### src/rtl/nmos_clk_pkg.sv
// Shared types and defaults for the two-phase non-overlapping clock-enable generator.
package nmos_clk_pkg;

  typedef enum logic [1:0] {
    S_P1 = 2'd0,
    S_G1 = 2'd1,
    S_P2 = 2'd2,
    S_G2 = 2'd3
  } state_t;

  localparam int DEF_PH1_LEN = 2;
  localparam int DEF_PH2_LEN = 2;
  localparam int DEF_GAP_LEN = 1;
  localparam int DEF_CNT_W   = 16;
  localparam int DEF_LEN_W   = 8;

  // Full C1/C2 period in main_clk cycles, ignoring HALT stretch.
  function automatic int clk_period(input int ph1, input int ph2, input int gap);
    return ph1 + ph2 + 2 * gap;
  endfunction

endpackage

### src/rtl/nmos_phase_timer.sv
// Phase down-counter: loads on state entry, decrements to zero, and optionally holds.
module nmos_phase_timer #(
  parameter int LEN_W = 8
) (
  input  logic             main_clk,
  input  logic             rst,
  input  logic             load,
  input  logic [LEN_W-1:0] load_val,
  input  logic             hold,
  output logic [LEN_W-1:0] count,
  output logic             expired
);

  // Reset leaves the counter at zero so the first post-reset edge sees an expired timer.
  always_ff @(posedge main_clk) begin
    if (rst) begin
      count <= '0;
    end else if (load) begin
      count <= load_val;
    end else if (!hold && (count != '0)) begin
      count <= count - 1'b1;
    end
  end

  assign expired = (count == '0);

endmodule

### src/rtl/nmos_clk_gen.sv
// Two-phase non-overlapping C1/C2 qualifier generator with HALT stretch and cycle counter.
// Optional single-step control (STEP_MODE/STEP) is built when NMOS_CLK_STEP_EN is defined.
module nmos_clk_gen
  import nmos_clk_pkg::*;
#(
  parameter int PH1_LEN = DEF_PH1_LEN,
  parameter int PH2_LEN = DEF_PH2_LEN,
  parameter int GAP_LEN = DEF_GAP_LEN,
  parameter int CNT_W   = DEF_CNT_W,
  parameter int LEN_W   = DEF_LEN_W
) (
  input  logic             main_clk,
  input  logic             R,
  input  logic             HALT,
`ifdef NMOS_CLK_STEP_EN
  input  logic             STEP_MODE,
  input  logic             STEP,
`endif
  output logic             C1,
  output logic             C2,
  output logic             C1_P,
  output logic             C2_P,
  output logic             SYNC,
  output logic [CNT_W-1:0] CYC_CNT,
  output state_t           dbg_state
);

  localparam int PERIOD = clk_period(PH1_LEN, PH2_LEN, GAP_LEN);
  localparam logic [LEN_W-1:0] PH1_V = LEN_W'(PH1_LEN - 1);
  localparam logic [LEN_W-1:0] PH2_V = LEN_W'(PH2_LEN - 1);
  localparam logic [LEN_W-1:0] GAP_V = (GAP_LEN > 0) ? LEN_W'(GAP_LEN - 1) : '0;

  if (PH1_LEN < 1 || PH2_LEN < 1 || GAP_LEN < 0 || PERIOD < 2 ||
      PH1_LEN >= (1 << LEN_W) || PH2_LEN >= (1 << LEN_W) || GAP_LEN >= (1 << LEN_W))
  begin : g_bad_len
    $error("nmos_clk_gen: illegal phase length parameters");
  end

  state_t             state, state_n;
  logic               stretch, stretch_n;
  logic               t_load, t_hold, t_expired;
  logic [LEN_W-1:0]   t_val, t_count;
  logic               cnt_inc;
  logic               go_p1;
  logic [CNT_W-1:0]   cyc_cnt;

  nmos_phase_timer #(.LEN_W(LEN_W)) u_timer (
    .main_clk (main_clk),
    .rst      (R),
    .load     (t_load),
    .load_val (t_val),
    .hold     (t_hold),
    .count    (t_count),
    .expired  (t_expired)
  );

`ifdef NMOS_CLK_STEP_EN
  logic step_q, step_pend, leave_g2;

  // A STEP rising edge seen while a cycle is running is remembered for the next S_G2 exit.
  assign go_p1    = !STEP_MODE || STEP || step_pend;
  assign leave_g2 = (state == S_G2) && t_expired && go_p1;

  always_ff @(posedge main_clk) begin
    if (R) begin
      step_q    <= 1'b0;
      step_pend <= 1'b0;
    end else begin
      step_q <= STEP;
      if (!STEP_MODE || leave_g2) begin
        step_pend <= 1'b0;
      end else if (STEP && !step_q) begin
        step_pend <= 1'b1;
      end
    end
  end
`else
  assign go_p1 = 1'b1;
`endif

  always_comb begin
    state_n   = state;
    stretch_n = 1'b0;
    t_load    = 1'b0;
    t_hold    = 1'b0;
    t_val     = '0;
    cnt_inc   = 1'b0;
    case (state)
      S_P1: if (t_expired) begin
        if (HALT) begin
          t_hold    = 1'b1;
          stretch_n = 1'b1;
        end else if (GAP_LEN == 0) begin
          state_n = S_P2;
          t_load  = 1'b1;
          t_val   = PH2_V;
        end else begin
          state_n = S_G1;
          t_load  = 1'b1;
          t_val   = GAP_V;
        end
      end
      S_G1: if (t_expired) begin
        state_n = S_P2;
        t_load  = 1'b1;
        t_val   = PH2_V;
      end
      S_P2: if (t_expired) begin
        cnt_inc = 1'b1;
        t_load  = 1'b1;
        if (GAP_LEN == 0) begin
          state_n = S_P1;
          t_val   = PH1_V;
        end else begin
          state_n = S_G2;
          t_val   = GAP_V;
        end
      end
      S_G2: if (t_expired && go_p1) begin
        state_n = S_P1;
        t_load  = 1'b1;
        t_val   = PH1_V;
      end
      default: state_n = S_G2;
    endcase
  end

  always_ff @(posedge main_clk) begin
    if (R) begin
      state   <= S_G2;
      stretch <= 1'b0;
      cyc_cnt <= '0;
    end else begin
      state   <= state_n;
      stretch <= stretch_n;
      if (cnt_inc) cyc_cnt <= cyc_cnt + CNT_W'(1);
    end
  end

  // stretch keeps C1_P from re-firing while HALT holds a single-cycle PHI1.
  assign C1        = (state == S_P1);
  assign C2        = (state == S_P2);
  assign C1_P      = C1 && (t_count == PH1_V) && !stretch;
  assign C2_P      = C2 && (t_count == PH2_V);
  assign SYNC      = C2 && t_expired;
  assign CYC_CNT   = cyc_cnt;
  assign dbg_state = state;

`ifndef SYNTHESIS
  always_ff @(posedge main_clk) begin
    assert (!(C1 && C2));
    assert (!C1_P || C1);
    assert (!C2_P || C2);
  end
`endif

endmodule

### config.mk
export PLATFORM = asap7
export DESIGN_NAME = nmos_clk_gen
export DESIGN_NICKNAME = d
export VERILOG_FILES = /design/src/rtl/nmos_clk_pkg.sv /design/src/rtl/nmos_phase_timer.sv /design/src/rtl/nmos_clk_gen.sv
export SDC_FILE = /design/constraint.sdc
export NUM_CORES = 1
export LEC_CHECK = 0
export BUFFER_PORTS_ARGS = -buffer_cell BUFx2_ASAP7_75t_R
export CORE_MARGIN = 1
export CORE_UTILIZATION = 51
export CORNER = BC
export DETAILED_ROUTE_END_ITERATION = 16
export PLACE_DENSITY = 0.75
export SETUP_SLACK_MARGIN = 15.0
export SYNTH_ARGS = -nofsm -noshare
export SYNTH_HDL_FRONTEND = slang
export SYNTH_SLANG_ARGS = --single-unit
### constraint.sdc
# times in ps, capacitances in fF
create_clock -name main_clk -period 189 [get_ports main_clk]
set_input_delay 9.45 -clock main_clk [delete_from_list [all_inputs] [get_ports main_clk]]
set_output_delay 9.45 -clock main_clk [all_outputs]
set_load 0.5 [all_outputs]
### asap7_excerpts/config.mk
# Some lines of asap7/config.mk
# A value set with ?= is a default, which the design's own settings replace.
export DONT_USE_CELLS          = *x1p*_ASAP7* *xp*_ASAP7*
export DONT_USE_CELLS          += SDF* ICG*
export IO_PLACER_H             ?= M4
export IO_PLACER_V             ?= M5
export MIN_ROUTING_LAYER       ?= M2
export MIN_CLK_ROUTING_LAYER   ?= M4
export MAX_ROUTING_LAYER       ?= M7
### asap7_excerpts/tech.lef
# Some lines of asap7/lef/asap7_tech_1x_201209.lef
LAYER M2
  TYPE ROUTING ;
  DIRECTION HORIZONTAL ;
  WIDTH 0.018 ;
  PITCH 0.045 0.036 ;
END M2
LAYER M3
  TYPE ROUTING ;
  DIRECTION VERTICAL ;
  PITCH 0.036 ;
  WIDTH 0.018 ;
END M3
LAYER M4
  TYPE ROUTING ;
  DIRECTION HORIZONTAL ;
  PITCH 0.048 ;
  WIDTH 0.024 ;
END M4
LAYER M5
  TYPE ROUTING ;
  DIRECTION VERTICAL ;
  PITCH 0.048 ;
  WIDTH 0.024 ;
END M5
LAYER M6
  TYPE ROUTING ;
  DIRECTION HORIZONTAL ;
  PITCH 0.064 ;
  WIDTH 0.032 ;
END M6
LAYER M7
  TYPE ROUTING ;
  DIRECTION VERTICAL ;
  PITCH 0.064 ;
  WIDTH 0.032 ;
  TYPE ROUTING ;
  DIRECTION VERTICAL ;
END M7
# Some lines of asap7/lef/asap7sc7p5t_28_R_1x_220121a.lef
SITE asap7sc7p5t
  CLASS CORE ;
  SIZE 0.054 BY 0.270 ;
END asap7sc7p5t
### asap7_excerpts/setRC.tcl
# Some lines of asap7/setRC.tcl
# kohm/um and fF/um, for estimates until the routed wires are extracted.
set_layer_rc -layer M2 -resistance 4.62311E-02 -capacitance 1.84542E-01
set_layer_rc -layer M3 -resistance 3.63251E-02 -capacitance 1.53955E-01
set_layer_rc -layer M4 -resistance 2.03083E-02 -capacitance 1.89434E-01
set_layer_rc -layer M5 -resistance 1.93005E-02 -capacitance 1.71593E-01
set_layer_rc -layer M6 -resistance 1.18619E-02 -capacitance 1.76146E-01
set_layer_rc -layer M7 -resistance 1.25311E-02 -capacitance 1.47030E-01
set_wire_rc -signal -resistance 3.23151E-02 -capacitance 1.73323E-01
set_wire_rc -clock -resistance 5.13971E-02 -capacitance 1.44549E-01
### asap7_excerpts/cells.lib
/* Parts of the Liberty data used for synthesis and timing (excerpt, values as in the source).
   Cells: for some kinds of gate, the type with the most total area after synthesis (run 1). Some
   cells of the worst setup path after layout (run 1) are included. Some of that path's arcs have
   their delay table, with only the index points near the path's slews and loads. Further tables are
   examples, with their first few index points only. Units and nominal conditions, the same in each
   file, are given once. Other cells, attributes and tables are omitted. */
/* asap7/lib/NLDM/asap7sc7p5t_INVBUF_RVT_FF_nldm_220122.lib.gz */
library (asap7sc7p5t_INVBUF_RVT_FF_nldm_211120) {
  delay_model : table_lookup;
  capacitive_load_unit (1,ff);
  leakage_power_unit : "1pW";
  time_unit : "1ps";
  voltage_unit : "1V";
  input_threshold_pct_fall : 50;
  input_threshold_pct_rise : 50;
  nom_temperature : 0;
  nom_voltage : 0.77;
  output_threshold_pct_fall : 50;
  output_threshold_pct_rise : 50;
  slew_lower_threshold_pct_fall : 10;
  slew_lower_threshold_pct_rise : 10;
  slew_upper_threshold_pct_fall : 90;
  slew_upper_threshold_pct_rise : 90;
  operating_conditions (PVT_0P77V_0C) {
    process : 1;
    temperature : 0;
    voltage : 0.77;
  }
  lu_table_template (delay_template_7x7_x1) {
    variable_1 : input_net_transition;
    variable_2 : total_output_net_capacitance;
  }
  cell (BUFx3_ASAP7_75t_R) {
    area : 0.08748;
    pin (Y) {
      direction : output;
      function : "A";
      timing () {
        related_pin : "A";
        timing_sense : positive_unate;
        timing_type : combinational;
        cell_rise (delay_template_7x7_x1) {
          index_1 ("5, 10, 20");
          index_2 ("1.44, 2.88");
          values ( \
            "11.5991, 13.2707", \
            "13.1278, 14.7776", \
            "15.8255, 17.495" \
          );
        }
      }
    }
    pin (A) {
      direction : input;
      capacitance : 0.693513;
    }
  }
  cell (BUFx6f_ASAP7_75t_R) {
    area : 0.1458;
    pin (Y) {
      direction : output;
      function : "A";
      timing () {
        related_pin : "A";
        timing_sense : positive_unate;
        timing_type : combinational;
        cell_rise (delay_template_7x7_x1) {
          index_1 ("10, 20, 40");
          index_2 ("2.88, 5.76, 11.52");
          values ( \
            "12.7552, 14.4453, 17.3573", \
            "15.2904, 17.0001, 19.9247", \
            "18.7636, 20.5212, 23.5191" \
          );
        }
      }
    }
    pin (A) {
      direction : input;
      capacitance : 1.33316;
    }
  }
  cell (INVx1_ASAP7_75t_R) {
    area : 0.04374;
    leakage_power () {
      value : 32.6162;
    }
    pin (Y) {
      direction : output;
      function : "!A";
    }
    pin (A) {
      direction : input;
      capacitance : 0.683716;
    }
  }
}
/* asap7/lib/NLDM/asap7sc7p5t_SIMPLE_RVT_FF_nldm_211120.lib.gz */
library (asap7sc7p5t_SIMPLE_RVT_FF_nldm_250407) {
  lu_table_template (delay_template_7x7) {
    variable_1 : input_net_transition;
    variable_2 : total_output_net_capacitance;
  }
  cell (AND3x1_ASAP7_75t_R) {
    area : 0.08748;
    cell_leakage_power : 64.4823;
    leakage_power () {
      value : 64.4823;
    }
    pin (Y) {
      direction : output;
      function : "(A * B * C)";
      timing () {
        related_pin : "C";
        timing_sense : positive_unate;
        timing_type : combinational;
        cell_rise (delay_template_7x7) {
          index_1 ("10, 20, 40");
          index_2 ("0.72, 1.44");
          values ( \
            "17.804, 20.4043", \
            "19.0026, 21.6116", \
            "20.7297, 23.4116" \
          );
        }
      }
    }
    pin (A) {
      direction : input;
      capacitance : 0.653322;
    }
    pin (B) {
      direction : input;
      capacitance : 0.612447;
    }
    pin (C) {
      direction : input;
      capacitance : 0.645417;
    }
  }
  cell (AND4x1_ASAP7_75t_R) {
    area : 0.10206;
    pin (Y) {
      direction : output;
      function : "(A * B * C * D)";
      timing () {
        related_pin : "A";
        timing_sense : positive_unate;
        timing_type : combinational;
        cell_rise (delay_template_7x7) {
          index_1 ("10, 20");
          index_2 ("1.44, 2.88, 5.76");
          values ( \
            "23.0759, 27.9072, 36.3079", \
            "25.654, 30.4707, 38.8797" \
          );
        }
      }
    }
    pin (A) {
      direction : input;
      capacitance : 0.65759;
    }
    pin (B) {
      direction : input;
      capacitance : 0.613859;
    }
    pin (C) {
      direction : input;
      capacitance : 0.612111;
    }
    pin (D) {
      direction : input;
      capacitance : 0.630056;
    }
  }
  cell (AND5x2_ASAP7_75t_R) {
    area : 0.2916;
    pin (Y) {
      direction : output;
      function : "(A * B * C * D * E)";
      timing () {
        related_pin : "A";
        timing_sense : positive_unate;
        timing_type : combinational;
        cell_rise (delay_template_7x7) {
          index_1 ("5, 10");
          index_2 ("5.76, 11.52");
          values ( \
            "29.0458, 38.1173", \
            "30.2261, 39.3147" \
          );
        }
      }
    }
    pin (A) {
      direction : input;
      capacitance : 1.08663;
    }
    pin (B) {
      direction : input;
      capacitance : 1.0386;
    }
    pin (C) {
      direction : input;
      capacitance : 1.07039;
    }
    pin (D) {
      direction : input;
      capacitance : 1.03709;
    }
    pin (E) {
      direction : input;
      capacitance : 1.02537;
    }
  }
}
/* asap7/lib/NLDM/asap7sc7p5t_SEQ_RVT_FF_nldm_220123.lib */
library (asap7sc7p5t_SEQ_RVT_FF_nldm_220123) {
  lu_table_template (delay_template_7x7) {
    variable_1 : input_net_transition;
    variable_2 : total_output_net_capacitance;
  }
  power_lut_template (passive_power_template_7x1) {
    variable_1 : input_transition_time;
  }
  cell (DFFHQNx1_ASAP7_75t_R) {
    area : 0.2916;
    leakage_power () {
      value : 150.698;
    }
    pin (QN) {
      direction : output;
      function : "IQN";
    }
    pin (CLK) {
      direction : input;
      capacitance : 0.52201;
      internal_power () {
        when : "(!D * !QN)";
        fall_power (passive_power_template_7x1) {
          index_1 ("5, 10, 20");
          values ( \
            "0.729938, 0.724046, 0.718802" \
          );
        }
      }
    }
    pin (D) {
      direction : input;
      capacitance : 0.62135;
    }
    ff (IQN,IQNN) {
      clocked_on : "CLK";
      next_state : "!D";
    }
  }
  cell (DFFHQNx2_ASAP7_75t_R) {
    area : 0.30618;
    pin (QN) {
      direction : output;
      function : "IQN";
      timing () {
        related_pin : "CLK";
        timing_sense : non_unate;
        timing_type : rising_edge;
        cell_rise (delay_template_7x7) {
          index_1 ("20, 40");
          index_2 ("1.44, 2.88");
          values ( \
            "43.5267, 47.3786", \
            "47.2823, 51.1412" \
          );
        }
      }
    }
    pin (CLK) {
      direction : input;
      capacitance : 0.521959;
    }
    pin (D) {
      direction : input;
      capacitance : 0.621553;
    }
    ff (IQN,IQNN) {
      clocked_on : "CLK";
      next_state : "!D";
    }
  }
}
### Word-level counts from Yosys, hierarchy flattened

Index checks and enable logic that the tools add are counted.

* add/sub/neg operators: 2
* multiply operators: 0
* div/mod/pow operators: 0
* $lt $le $gt $ge: 0
* equal/unequal tests: 9
* shifts and indexed selects: 0
* mux-type cells: 18
* bitwise gates (word level): 0
* reductions and logical operators: 15

Operator list (number)
* $add A16 B1 Y16 const B: 1
* $mux W8: 2
* $pmux W8 S2: 1
* $mux W2: 5
* $eq A8 B1 Y1 const B: 1
* $logic_not A8 Y1: 1
* $mux W1: 8
* $pmux W2 S4: 1
* $reduce_bool A8 Y1: 1
* $sub A8 B1 Y8 const B: 1
* $ne A2 B2 Y1 const B: 3
* $logic_and A1 B1 Y1: 5
* $reduce_and A5 Y1: 1
* $eq A2 B2 Y1 const B: 2
* $ne A2 B1 Y1 const B: 2
* $reduce_or A2 Y1: 2
* $reduce_or A3 Y1: 1
* $eq A2 B1 Y1 const B: 1
* $logic_not A1 Y1: 2
* $logic_not A2 Y1: 1
* $pmux W1 S2: 1
* $reduce_bool A2 Y1: 1

* register bits: 27
* latch bits: 0
* RAM bits: 0
* bits in read-only memories: 0
* output and inout bits: 23
* word-level logic and storage cells: 48
* memories: 0

### Logic depth before layout (Yosys ltp)

Gate-level depths: netlist (run 1).

* depth in word-level cells: 7
* mapped depth: 7
* depth with buffers taken out: 4

### Cells and area by module

A second synthesis (run 1) with hierarchy kept.

* cell total of the unflattened synthesis: 195
* area, all modules: 23.620 um^2

Modules (own cells, without submodules)
* nmos_clk_gen: instances 1, cells an instance 124, area each 15.396 um^2, sequential area each 5.540 um^2
* nmos_phase_timer: instances 1, cells an instance 71, area each 8.223 um^2, sequential area each 2.333 um^2

### Worst setup path before layout (run 1)

OpenSTA, ideal clock, no wires.

* path type: register to register
* start point: reg u_timer.count[4]
* end point: reg cyc_cnt[14] (netlist: CYC_CNT[14])
* arrival: 178.9 ps
* required time: 174.0 ps
* slack: -4.9 ps
* stages on the path, launching flop included: 7
* buffers on the path: 2
* clock period less this slack: 193.9 ps
* cell sequence: DFFHQNx1 -> AND4x1 -> BUFx2 -> AND4x1 -> BUFx6f -> AND5x2 -> AO21x2

* word-level cells in the longest chain between the ends: 3

Ends and longest elaborated chain
* start, declared: RTL line nmos_phase_timer.sv:10 `output logic [LEN_W-1:0] count,`
* start signal, assigned: RTL line nmos_phase_timer.sv:19 `count <= load_val;`
* start signal, assigned: RTL line nmos_phase_timer.sv:21 `count <= count - 1'b1;`
* $logic_not A8 Y1: RTL line nmos_phase_timer.sv:25 `assign expired = (count == '0);`
* $mux W1: RTL line nmos_clk_gen.sv:108 `S_P2: if (t_expired) begin`
* $mux W1: RTL line nmos_clk_gen.sv:88 `case (state)`
* end signal, assigned: RTL line nmos_clk_gen.sv:136 `if (cnt_inc) cyc_cnt <= cyc_cnt + CNT_W'(1);`
* end, declared: RTL line nmos_clk_gen.sv:45 `logic [CNT_W-1:0] cyc_cnt;`

Every way passes these cells.
A chain may end at the register's enable or synchronous reset.

### Final worst setup path (run 1)

* start point: reg u_timer.count[4]
* end point: out C1_P

* word-level cells in the longest chain between the ends: 3

Ends and longest elaborated chain
* $eq A8 B1 Y1: RTL line nmos_clk_gen.sv:143 `assign C1_P = C1 && (t_count == PH1_V) && !stretch;`
* $logic_and A1 B1 Y1 (2 in a row): RTL line nmos_clk_gen.sv:143
* end, declared: RTL line nmos_clk_gen.sv:21 `output logic C1_P,`

Every way passes these cells.

### Use of the excerpt's cells after synthesis (run 1)

Instances and area
* DFFHQNx1: number 27, total area 7.873 um^2
* AND3x1: number 16, total area 1.400 um^2
* INVx1: number 27, total area 1.181 um^2
* AND4x1: number 6, total area 0.612 um^2
* AND5x2: number 2, total area 0.583 um^2
* BUFx6f: number 3, total area 0.437 um^2
* other types (21): number 85, total area 9.594 um^2
* all cells: number 166, total area 21.680 um^2

### Slew, load and delay along the final worst setup path (run 1)

Extracted parasitics: loads include the wires, and delays are computed at the effective capacitance, not at the whole load.

* path type: register to output
* launch clock arrival: 37.2 ps

Arc by arc
* DFFHQNx2: timing arc CLK to QN, transitions rise to rise, input wire delay 0.0 ps, input slew 33.0 ps, load capacitance 1.56 fF, cell delay 46.3 ps, output arrival 83.4 ps
* AND4x1: timing arc A to Y, transitions rise to rise, input wire delay 0.1 ps, input slew 15.3 ps, load capacitance 2.55 fF, cell delay 28.0 ps, output arrival 111.5 ps
* BUFx6f: timing arc A to Y, transitions rise to rise, input wire delay 0.4 ps, input slew 21.6 ps, load capacitance 2.21 fF, cell delay 15.1 ps, output arrival 127.1 ps
* AND5x2: timing arc A to Y, transitions rise to rise, input wire delay 0.2 ps, input slew 6.0 ps, load capacitance 1.56 fF, cell delay 22.6 ps, output arrival 150.0 ps
* AND3x1: timing arc C to Y, transitions rise to rise, input wire delay 0.2 ps, input slew 12.3 ps, load capacitance 0.81 fF, cell delay 18.4 ps, output arrival 168.5 ps
* BUFx3: timing arc A to Y, transitions rise to rise, input wire delay 0.1 ps, input slew 9.5 ps, load capacitance 0.66 fF, cell delay 12.1 ps, output arrival 180.7 ps

* arrival: 180.7 ps
* required time: 179.6 ps
* slack: -1.2 ps

==> results of run 1 <==
## registers in the layout, indices dropped and copies added, names as in the netlist
| name | flops |
|---|---|
| CYC_CNT | 16 |
| dbg_state | 2 |
| stretch | 1 |
| u_timer.count | 8 |
## metrics by stage
stage | TNS, ps | hold WS (ps) | instance area, sq um | utilization [%]
finish | -1.17 | 6.58 | 27.8 | 69.0
global route | -7.29 | 5.21 | 27.8 | 69.0
CTS | -0.533 | 5.93 | 27.5 | 68.3
detailed placement | 0 | 28.8 | 26.0 | 64.6
global placement | 0 | 28.8 | 26.0 | 64.6
floorplan | 0 | 23.0 | 22.1 | -
## critical path: cells and delay by family (launching register included)
| family | cells | cell delay [ps] |
|---|---|---|
| flops | 1 | 46 |
| simple gates | 3 | 69 |
| buf+inv | 2 | 27 |
## cells by family (layout without fill, tap and decap cells)
group	count (synthesis)	after routing	synth area share [%]
AND/OR/NAND/NOR	70	70	34.3
flip-flops	27	27	36.3
buffers and inverters	36	86	9.48
XOR/XNOR	2	2	1.48
AO/OA/AOI/OAI	31	31	18.4
## power by group through the flow
stage | Combinational, W | Sequential [W] | Clock (W)
6_report | 0.000424 | 0.000285 | 0.0000920
5_1_grt | 0.000442 | 0.000286 | 0.0000990
4_1_cts | 0.000422 | 0.000285 | 0.0000929
3_5_place_dp | 0.000369 | 0.000294 | 0
3_3_place_gp | 0.000363 | 0.000292 | 0
2_1_floorplan | 0.000294 | 0.000307 | 0
## metal layers
metal  share of wire (%)  track usage (%)  up-vias
M3                    51             17.1       85
M2                    38             17.3      937
M5                   3.1             2.17        0
M6                     0                0        0
M1                     -                -      690
M4                   8.3             2.25       17
M7                     0                0        -
## worst paths after layout
check / end / depth (start not counted) / slack, ps / from
max: C1_P / 5 / -1 / u_timer.count[4]$_SDFFE_PP0P_
min: stretch$_SDFF_PP0_ / 4 / 7 / HALT
max reg2reg: CYC_CNT[3]$_SDFFE_PP0P_ / 6 / 5 / u_timer.count[4]$_SDFFE_PP0P_
min reg2reg: CYC_CNT[15]$_SDFFE_PP0P_ / 3 / 55 / CYC_CNT[15]$_SDFFE_PP0P_
## Yosys cell counts
| cell type | count |
|---|---|
| OAI21x1 | 3 |
| AOI211x1 | 1 |
| OA211x2 | 5 |
| INVx1 | 27 |
| OR4x1 | 9 |
| AND2x2 | 5 |
| AND5x1 | 3 |
| AO31x2 | 5 |
| AND3x1 | 16 |
| DFFHQNx1 | 27 |
| OA21x2 | 5 |
| AND3x2 | 1 |
| NAND2x1 | 4 |
| AND5x2 | 2 |
| AND4x1 | 6 |
| AO21x2 | 1 |
| OR5x1 | 5 |
| BUFx6f | 3 |
| OR2x2 | 1 |
| OR3x1 | 5 |
| NOR2x1 | 7 |
| NAND3x1 | 3 |
| AO21x1 | 6 |
| BUFx2 | 6 |
| XNOR2x2 | 2 |
| AOI21x1 | 5 |
| NOR3x1 | 3 |
## what timing repair did
item | in CTS | in global routing
endpoints found under the hold margin | 6 | 0
resized for setup | 10 | 1
pin swaps | 7 | 1
endpoints found under the setup margin | 10 | 15
hold buffers | 4 | 0
setup buffers | 4 | 3
## final cells by class
class                           instances  area (sq um)
Inverter                               27          1.18
Fill cell                             225          12.5
Clock buffer                            4         0.292
Multi-Input combinational cell        103          12.6
Timing Repair Buffer                   55          4.49
Sequential cell                        27          7.90
Tap cell                               46          1.34
==> results.yml, run 1 <==
timing:
  slew_viol_final: 0
  max_freq_ghz: 5.26
  finalCritPeriodShare_pct: 101
  setup_viol_count_final: 1
  rsz0062_at_grt: "true"
  slew_headroom_pct: 82.2
  fin_crit_ps: 190
  worst_slack_ps: -1.17
  fin_skew_ps: 3.61
  hold_violations: 0
  tightest_slew_ps: 56.9
routing:
  wl_m3_um: 225
  drtIter0Drc: 48
  m4RoutedLength_um: 37
  drt-m2-wl_um: 167
  drt-wirelength-per-cell_um: 1.70
  via_per_inst: 6.60
  dr.pass1.iters: 2
  ant_nets: 0
  drc: 0
  vias: 1729
  wirelength_um: 445
floorplanning:
  num_io_pins: 26
  start_util_pct: 53.9
  die_y_um: 8.52
  die-area_sq_um: 72.6
  rows: 23
  die_x_um: 8.52
  core_area_sq_um: 40.2
placed_design:
  place_inst: 247
  port_buffers: 25
  dp_slack_ps: 10.4
  hpwl_um: 347
  gp_congestion: 0.551
grt:
  globalRouteTotalUtil_pct: 8.03
  first_global_vias: 1723
  grt_start_max_net_pins: 15
  grt_overflow_total: 0
  grt_pass1_wl_um: 729
cts:
  clk_path_buf_depth: 2
  path_clk_slew_ps: 33
  cts_buffers: 3
  ctsHtreeMaxLevel: 1
  clk_latency_ps: 37
  clockRootBuffer: "BUFx2"
  tritoncts: "done"
  clock_sinks: 27
setup_path:
  critPathLaunchType: "flip-flop"
  arrival_ps: 181
  path_cells: "AND4x1 > BUFx6f > AND5x2 > AND3x1 > BUFx3"
  worst_path_max_delay_cell: "DFFHQNx2"
  max_stage_delay_ps: 46
  crit_required_ps: 180
  cp_max_fo: 2
  endpoint_kind: "output port"
  crit_type: "reg2out"
min_path:
  holdCritPathClass: "in2reg"
pwr:
  p_per_area_mw_per_mm2: 28800
  finalPower_w: 0.000801
  clockPowerShare_pct: 11.5
  p_sw_w: 0.000296
  switching_share_pct: 37.0
  peakVddDrop_mv: 11.2
  p_seq_share_pct: 35.6
  internal-power_w: 0.000505
  power_frac_comb_pct: 53.0
  p_leak_nw: 17.9
final_layout:
  layout_common_cells: "BUFx2 (30), BUFx3 (28), INVx1 (27)"
  layout-drive-gt1-share_pct: 44.4
  final_cells: 262
  final_common_cell: "BUFx2"
  diodes: 0
  area_growth_pct: 28.1
  final_nets: 220
synthesis:
  synth_top_cell_by_area: "DFFHQNx1"
  yosysTopAreaCellShare_pct: 36.3
  yosys_warnings: 1
  synth_cells: 166
  syn_area_sq_um: 21.7
  avgSynthCellArea_sq_um: 0.131
  ys_top_cells_by_area: "DFFHQNx1 (36%), AND3x1 (6.5%), INVx1 (5.4%)"
  synth_nets: 169
  synth_seq_cells: 27
  yosysSeqAreaShare_pct: 36.3
  synth.distinct_cells: 27
run_status:
  status: "finished, violations left"
  violations: "negative setup slack"
job:
  drv_cap: 0
No activity file was read; power rests on OpenSTA's default activity.
==> run 2, diff against run 1 <==
- CORE_UTILIZATION: 51 -> 55
- PLACE_DENSITY: 0.75 -> 0.77
- clock period: 189 -> 180 ps (I/O delays scaled with it)
==> run 2 against run 1 <==
Net effect:
- total power increased by 26%
- non-clock buffer count increased by 12
- clock power increased by 21%
- count of clock-buffer cells in the layout decreased by 1
- register-to-register slack got worse by 23 ps
- first-iteration DRC count decreased by 35%
- cell count increased by 3.8%
- die area decreased by 5.6%
- setup slack got worse by 20 ps
- critical path type unchanged
- the flow still finishes with violations (negative setup slack)
- design area increased by 6.5%
- core utilization increased by 11 points
- via count increased by 7.9%
==> results.yml, run 2 (synthesis results as in run 1) <==
final_layout:
  layout_common_cells: "BUFx3 (34), BUFx2 (28), INVx1 (26)"
  diodes: 0
  final_cells: 272
  final_common_cell: "BUFx3"
  layout-drive-gt1-share_pct: 50.0
  area_growth_pct: 36.4
  multi_input_area_sq_um: 12.9
  largest_reg_flops: 16
  num-fill-cells: 162
  seqCellArea_sq_um: 7.92
  fin_area_sq_um: 29.6
  final_nets: 232
cts:
  ctsHtreeMaxLevel: 1
  tritoncts: "done"
  path_clk_slew_ps: 42
  cts_buffers: 3
  clock_sinks: 27
  clockRootBuffer: "BUFx2"
  clk_latency_ps: 42
  clk_path_buf_depth: 2
floorplanning:
  core_area_sq_um: 36.9
  die-area_sq_um: 68.5
  rows: 22
  num_io_pins: 26
  die_x_um: 8.28
  die_y_um: 8.28
  start_util_pct: 58.8
timing:
  fin_skew_ps: 6.52
  hold_violations: 0
  fin_crit_ps: 201
  fin_hold_ws_ps: 2.64
  tightest_slew_ps: 69.5
  setup_viol_count_final: 10
  max_freq_ghz: 4.97
  slew_viol_final: 0
  worst_slack_ps: -21.0
  rsz0062_at_grt: "true"
  finalCritPeriodShare_pct: 112
  slew_headroom_pct: 78.3
run_status:
  violations: "negative setup slack"
  status: "finished, violations left"
min_path:
  holdPathStages: 4
  holdCritPathClass: "in2reg"
  hold_start: "HALT"
  min_to: "stretch$_SDFF_PP0_"
setup_path:
  path_delay_family: "simple AND/OR/NAND/NOR gates"
  worst_path_max_delay_cell: "DFFHQNx2"
  r2r_cells: 7
  crit_required_ps: 171
  arrival_ps: 192
  r2r_setup_slack_ps: -18
  critPathLaunchType: "flip-flop"
  path_cells: "AND4x2 > BUFx3 > AND4x1 > BUFx6f > BUFx2"
  cp_num_buf_inv: 3
  crit_type: "reg2out"
  r2r-end: "CYC_CNT[14]$_SDFFE_PP0P_"
  r2r-start: "u_timer.count[4]$_SDFFE_PP0P_"
  endpoint_kind: "output port"
  max_stage_delay_ps: 48
  cp_max_fo: 4
routing:
  wirelength_um: 522
  via_per_inst: 6.86
  dr.pass1.iters: 2
  drc: 0
  vias: 1865
  drt-wirelength-per-cell_um: 1.92
  drtIter0Drc: 31
  ant_nets: 0
pwr:
  p_per_area_mw_per_mm2: 34000
  peakVddDrop_mv: 14.6
  p_leak_nw: 20.3
grt:
  globalRouteTotalUtil_pct: 8.92
  first_global_vias: 1695
  grt_start_max_net_pins: 18
  grt_overflow_total: 0
  grt_pass1_wl_um: 769
placed_design:
  place_area_sq_um: 26.6
  place_inst: 251
  hpwl_um: 347
  port_buffers: 25
  dp_slack_ps: 6.29
  gp_congestion: 0.495
job:
  drv_cap: 0
[run 2: changes by cell type in the layout (fill, tap and decap cells not counted), moves of 2 or more]
cell | before | now
BUFx2 | 30 | 28
BUFx6f | 1 | 8
BUFx3 | 28 | 34
AND3x4 | 1 | 3
[run 2: routing by layer]
metal | part of all wire, % | wire [um] | GRT usage, %
M7 | 0 | 0 | 0
M5 | 2.5 | 13 | 1.29
M2 | 35 | 183 | 19.3
M6 | 0 | 0 | 0
M3 | 52 | 270 | 18.9
M4 | 10 | 54 | 3.38
[run 2: repair_timing]
action / in CTS / in global routing
gates resized for setup: 12 / 12
hold buffers: 2 / 0
gates cloned: 0 / 0
hold endpoints to repair: 4 / 0
pin swaps: 4 / 12
endpoints found under the setup margin: 20 / 24
setup buffers: 8 / 7
[run 2: power breakdown]
part           internal (W)  switching, W  leakage (nW)
registers          0.000283     0.0000335          4.48
clock network     0.0000291     0.0000822         0.228
logic              0.000323      0.000255          15.6
total              0.000636      0.000371          20.3
[run 2: layout make-up]
class	instances	area share (%)
Clock buffer	3	0.740
Clock inverter	1	0.394
Inverter	27	4.04
Multi-Input combinational cell	103	43.5
Sequential cell	27	26.8
Tap cell	44	4.34
Timing Repair Buffer	67	20.2
[run 2: through the flow]
step	utilization (%)	TNS, ps	total power (W)
after global placement	72.1	0	0.000699
after floorplan	-	-2.97	0.000631
after global routing	80.2	-159	0.00103
after detailed placement	72.1	0	0.000704
final	80.2	-128	0.00101
after CTS	76.9	-69.8	0.000892
[run 2: worst min-delay path: cells and delay by family]
family | cells | cell delay, ps
buf+inv | 2 | 22
simple gates | 2 | 27
[run 2: how the worst max path moves through the flow]
stage	from	to	depth (start not counted)
finish	u_timer.count[4]$_SDFFE_PP0P_	SYNC	5
global route	u_timer.count[4]$_SDFFE_PP0P_	SYNC	5
CTS	u_timer.count[4]$_SDFFE_PP0P_	SYNC	5
detailed placement	u_timer.count[7]$_SDFFE_PP0P_	CYC_CNT[3]$_SDFFE_PP0P_	5
global placement	CYC_CNT[0]$_SDFFE_PP0P_	CYC_CNT[9]$_SDFFE_PP0P_	4
floorplan	u_timer.count[0]$_SDFFE_PP0P_	CYC_CNT[14]$_SDFFE_PP0P_	7
==> run 3, diff against run 2 <==
- ABC_AREA: unset -> 1
==> run 3 against run 2 <==
Net effect:
- the run now ends clean
- sequential share of layout area grew 1.9 points
- core utilization shrank 4.4 points
- hold slack gained 2.6 ps
- register-to-register slack gained 21 ps
- wire length shrank 27%
- critical endpoint is now C1_P
- highest routed layer unchanged
==> results.yml, run 3 <==
cts:
  path_clk_slew_ps: 33
  clk_path_buf_depth: 2
  tritoncts: "done"
  cts_buffers: 3
  clockRootBuffer: "BUFx2"
  ctsHtreeMaxLevel: 1
  clock_sinks: 27
  clk_latency_ps: 38
final_layout:
  layout-drive-gt1-share_pct: 42.4
  layout_common_cells: "BUFx2 (29), INVx1 (28), BUFx3 (28)"
  fin_util_pct: 75.8
  num-fill-cells: 180
  diodes: 0
  area_growth_pct: 31.2
  multi_input_area_sq_um: 11.8
  final_common_cell: "BUFx2"
  largest_reg_flops: 16
  final_nets: 235
  seqCellArea_sq_um: 7.87
floorplanning:
  die_y_um: 8.17
  num_io_pins: 26
  die_x_um: 8.17
  core_area_sq_um: 36.2
  die-area_sq_um: 66.7
  rows: 22
  start_util_pct: 57.8
timing:
  rsz0062_at_grt: "true"
  max_freq_ghz: 5.61
  setup_viol_count_final: 0
  setup-tns-final_ps: 0
  fin_hold_ws_ps: 5.24
  hold_violations: 0
  slew_headroom_pct: 77.5
  fin_skew_ps: 3.52
  tightest_slew_ps: 71.9
  worst_slack_ps: 1.61
  fin_crit_ps: 178
  slew_viol_final: 0
  finalCritPeriodShare_pct: 99.1
min_path:
  holdPathStages: 4
  holdCritPathClass: "in2reg"
pwr:
  p_per_area_mw_per_mm2: 31700
  peakVddDrop_mv: 8.87
  p_seq_share_pct: 36.6
  clockPowerShare_pct: 11.2
  switching_share_pct: 36.0
  finalPower_w: 0.000870
  p_sw_w: 0.000313
  power_frac_comb_pct: 52.2
  p_leak_nw: 18.2
  internal-power_w: 0.000557
synthesis:
  yosys-top-cells-count: "INVx1 (29), DFFHQNx1 (27), NOR2x1 (25), NAND2x1 (23), AND3x1 (12)"
  synth_cells: 173
  synth.distinct_cells: 23
  synth_seq_cells: 27
  syn_area_sq_um: 20.9
  yosysSeqAreaShare_pct: 37.6
  yosysTopAreaCellShare_pct: 37.6
  synth_top_cell_by_area: "DFFHQNx1"
  async_reset_ff_share_pct: 0
  yosysMostFrequentCell: "INVx1"
  yosys_warnings: 1
  synth_nets: 176
  avgSynthCellArea_sq_um: 0.121
  ys_top_cells_by_area: "DFFHQNx1 (38%), NOR2x1 (10%), NAND2x1 (9.6%)"
  synth_flop_cell: "DFFHQNx1"
setup_path:
  crit_required_ps: 171
  critPathLaunchType: "flip-flop"
  cp_max_fo: 2
  arrival_ps: 169
  endpoint_kind: "output port"
  path_cells: "BUFx3 > INVx2 > AND4x1 > AND4x1 > BUFx3"
  r2r_cells: 8
  max_stage_delay_ps: 48
  crit_type: "reg2out"
  worst_path_max_delay_cell: "DFFHQNx1"
routing:
  ant_nets: 0
  drt-m2-wl_um: 134
  drt-wirelength-per-cell_um: 1.39
  dr.pass1.iters: 2
  vias: 1552
  via_per_inst: 5.64
  wirelength_um: 381
  drtIter0Drc: 31
  m4RoutedLength_um: 31
  drc: 0
  highest_layer: "M5"
  wl_m3_um: 204
run_status:
  status: "complete, no violations"
placed_design:
  hpwl_um: 288
  port_buffers: 25
  dp_slack_ps: 3.56
  gp_congestion: 0.531
grt:
  grt_overflow_total: 0
  globalRouteTotalUtil_pct: 7.32
  grt_pass1_wl_um: 634
  first_global_vias: 1563
  grt_start_max_net_pins: 15
job:
  drv_cap: 0
[run 3: stage by stage]
step / area, sq um / cells
2_1_floorplan: 21.0 / 173
3_3_place_gp: 25.2 / 253
3_5_place_dp: 25.2 / 253
4_1_cts: 26.7 / 271
5_1_grt: 27.5 / 275
6_report: 27.5 / 275
[run 3: cells by family (layout without fill, tap and decap cells)]
group / after synthesis / in the layout / share of synthesized area (%)
flip-flops: 27 / 27 / 37.6
buffers and inverters: 34 / 92 / 7.73
XOR/XNOR: 3 / 3 / 2.30
AND/OR/NAND/NOR: 86 / 86 / 40.5
AO/OA/AOI/OAI: 23 / 23 / 11.9
[run 3: cell type report]
class / count / area share (%)
multi-input combinational: 112 / 42.8
sequential: 27 / 28.7
timing repair buffer: 57 / 17.7
inverter: 31 / 5.15
tap: 44 / 4.67
clock buffer: 4 / 1.06
[run 3: worst paths after layout]
kind / slack, ps / start / endpoint
worst max-delay path: 2 / u_timer.count[0]$_SDFFE_PP0P_ / C1_P
worst min-delay path: 5 / R / CYC_CNT[14]$_SDFFE_PP0P_
worst max register to register: 4 / u_timer.count[0]$_SDFFE_PP0P_ / CYC_CNT[10]$_SDFFE_PP0P_
worst min register to register: 42 / CYC_CNT[7]$_SDFFE_PP0P_ / CYC_CNT[7]$_SDFFE_PP0P_
[run 3: power by group through the flow]
| stage | Clock, W | Sequential (W) | Combinational [W] |
|---|---|---|---|
| after detailed placement | 0 | 0.000328 | 0.000373 |
| after global placement | 0 | 0.000327 | 0.000368 |
| after CTS | 0.0000985 | 0.000318 | 0.000410 |
| final | 0.0000978 | 0.000318 | 0.000454 |
| after floorplan | 0 | 0.000334 | 0.000284 |
| after global routing | 0.000105 | 0.000320 | 0.000471 |
[run 3: layer usage]
layer,up-vias,track usage (%)
M2,822,13.5
M5,0,2.53
M4,16,2.29
M1,646,-
M7,-,0
M3,68,17.0
M6,0,0
[run 3: worst max-delay path, delay by kind of cell, from the launching register on]
kind	cells	cell delay, ps
DFF	1	48
and+or+nand+nor	2	46
buffers and inverters	3	36
[run 3: what timing repair did]
action                                  in CTS  in global routing
gates resized for setup                      3                  6
setup buffers                               11                  4
endpoints found under the setup margin      16                 20
hold endpoints to repair                     6                  0
hold buffers                                 3                  0
pin swaps                                   11                  9
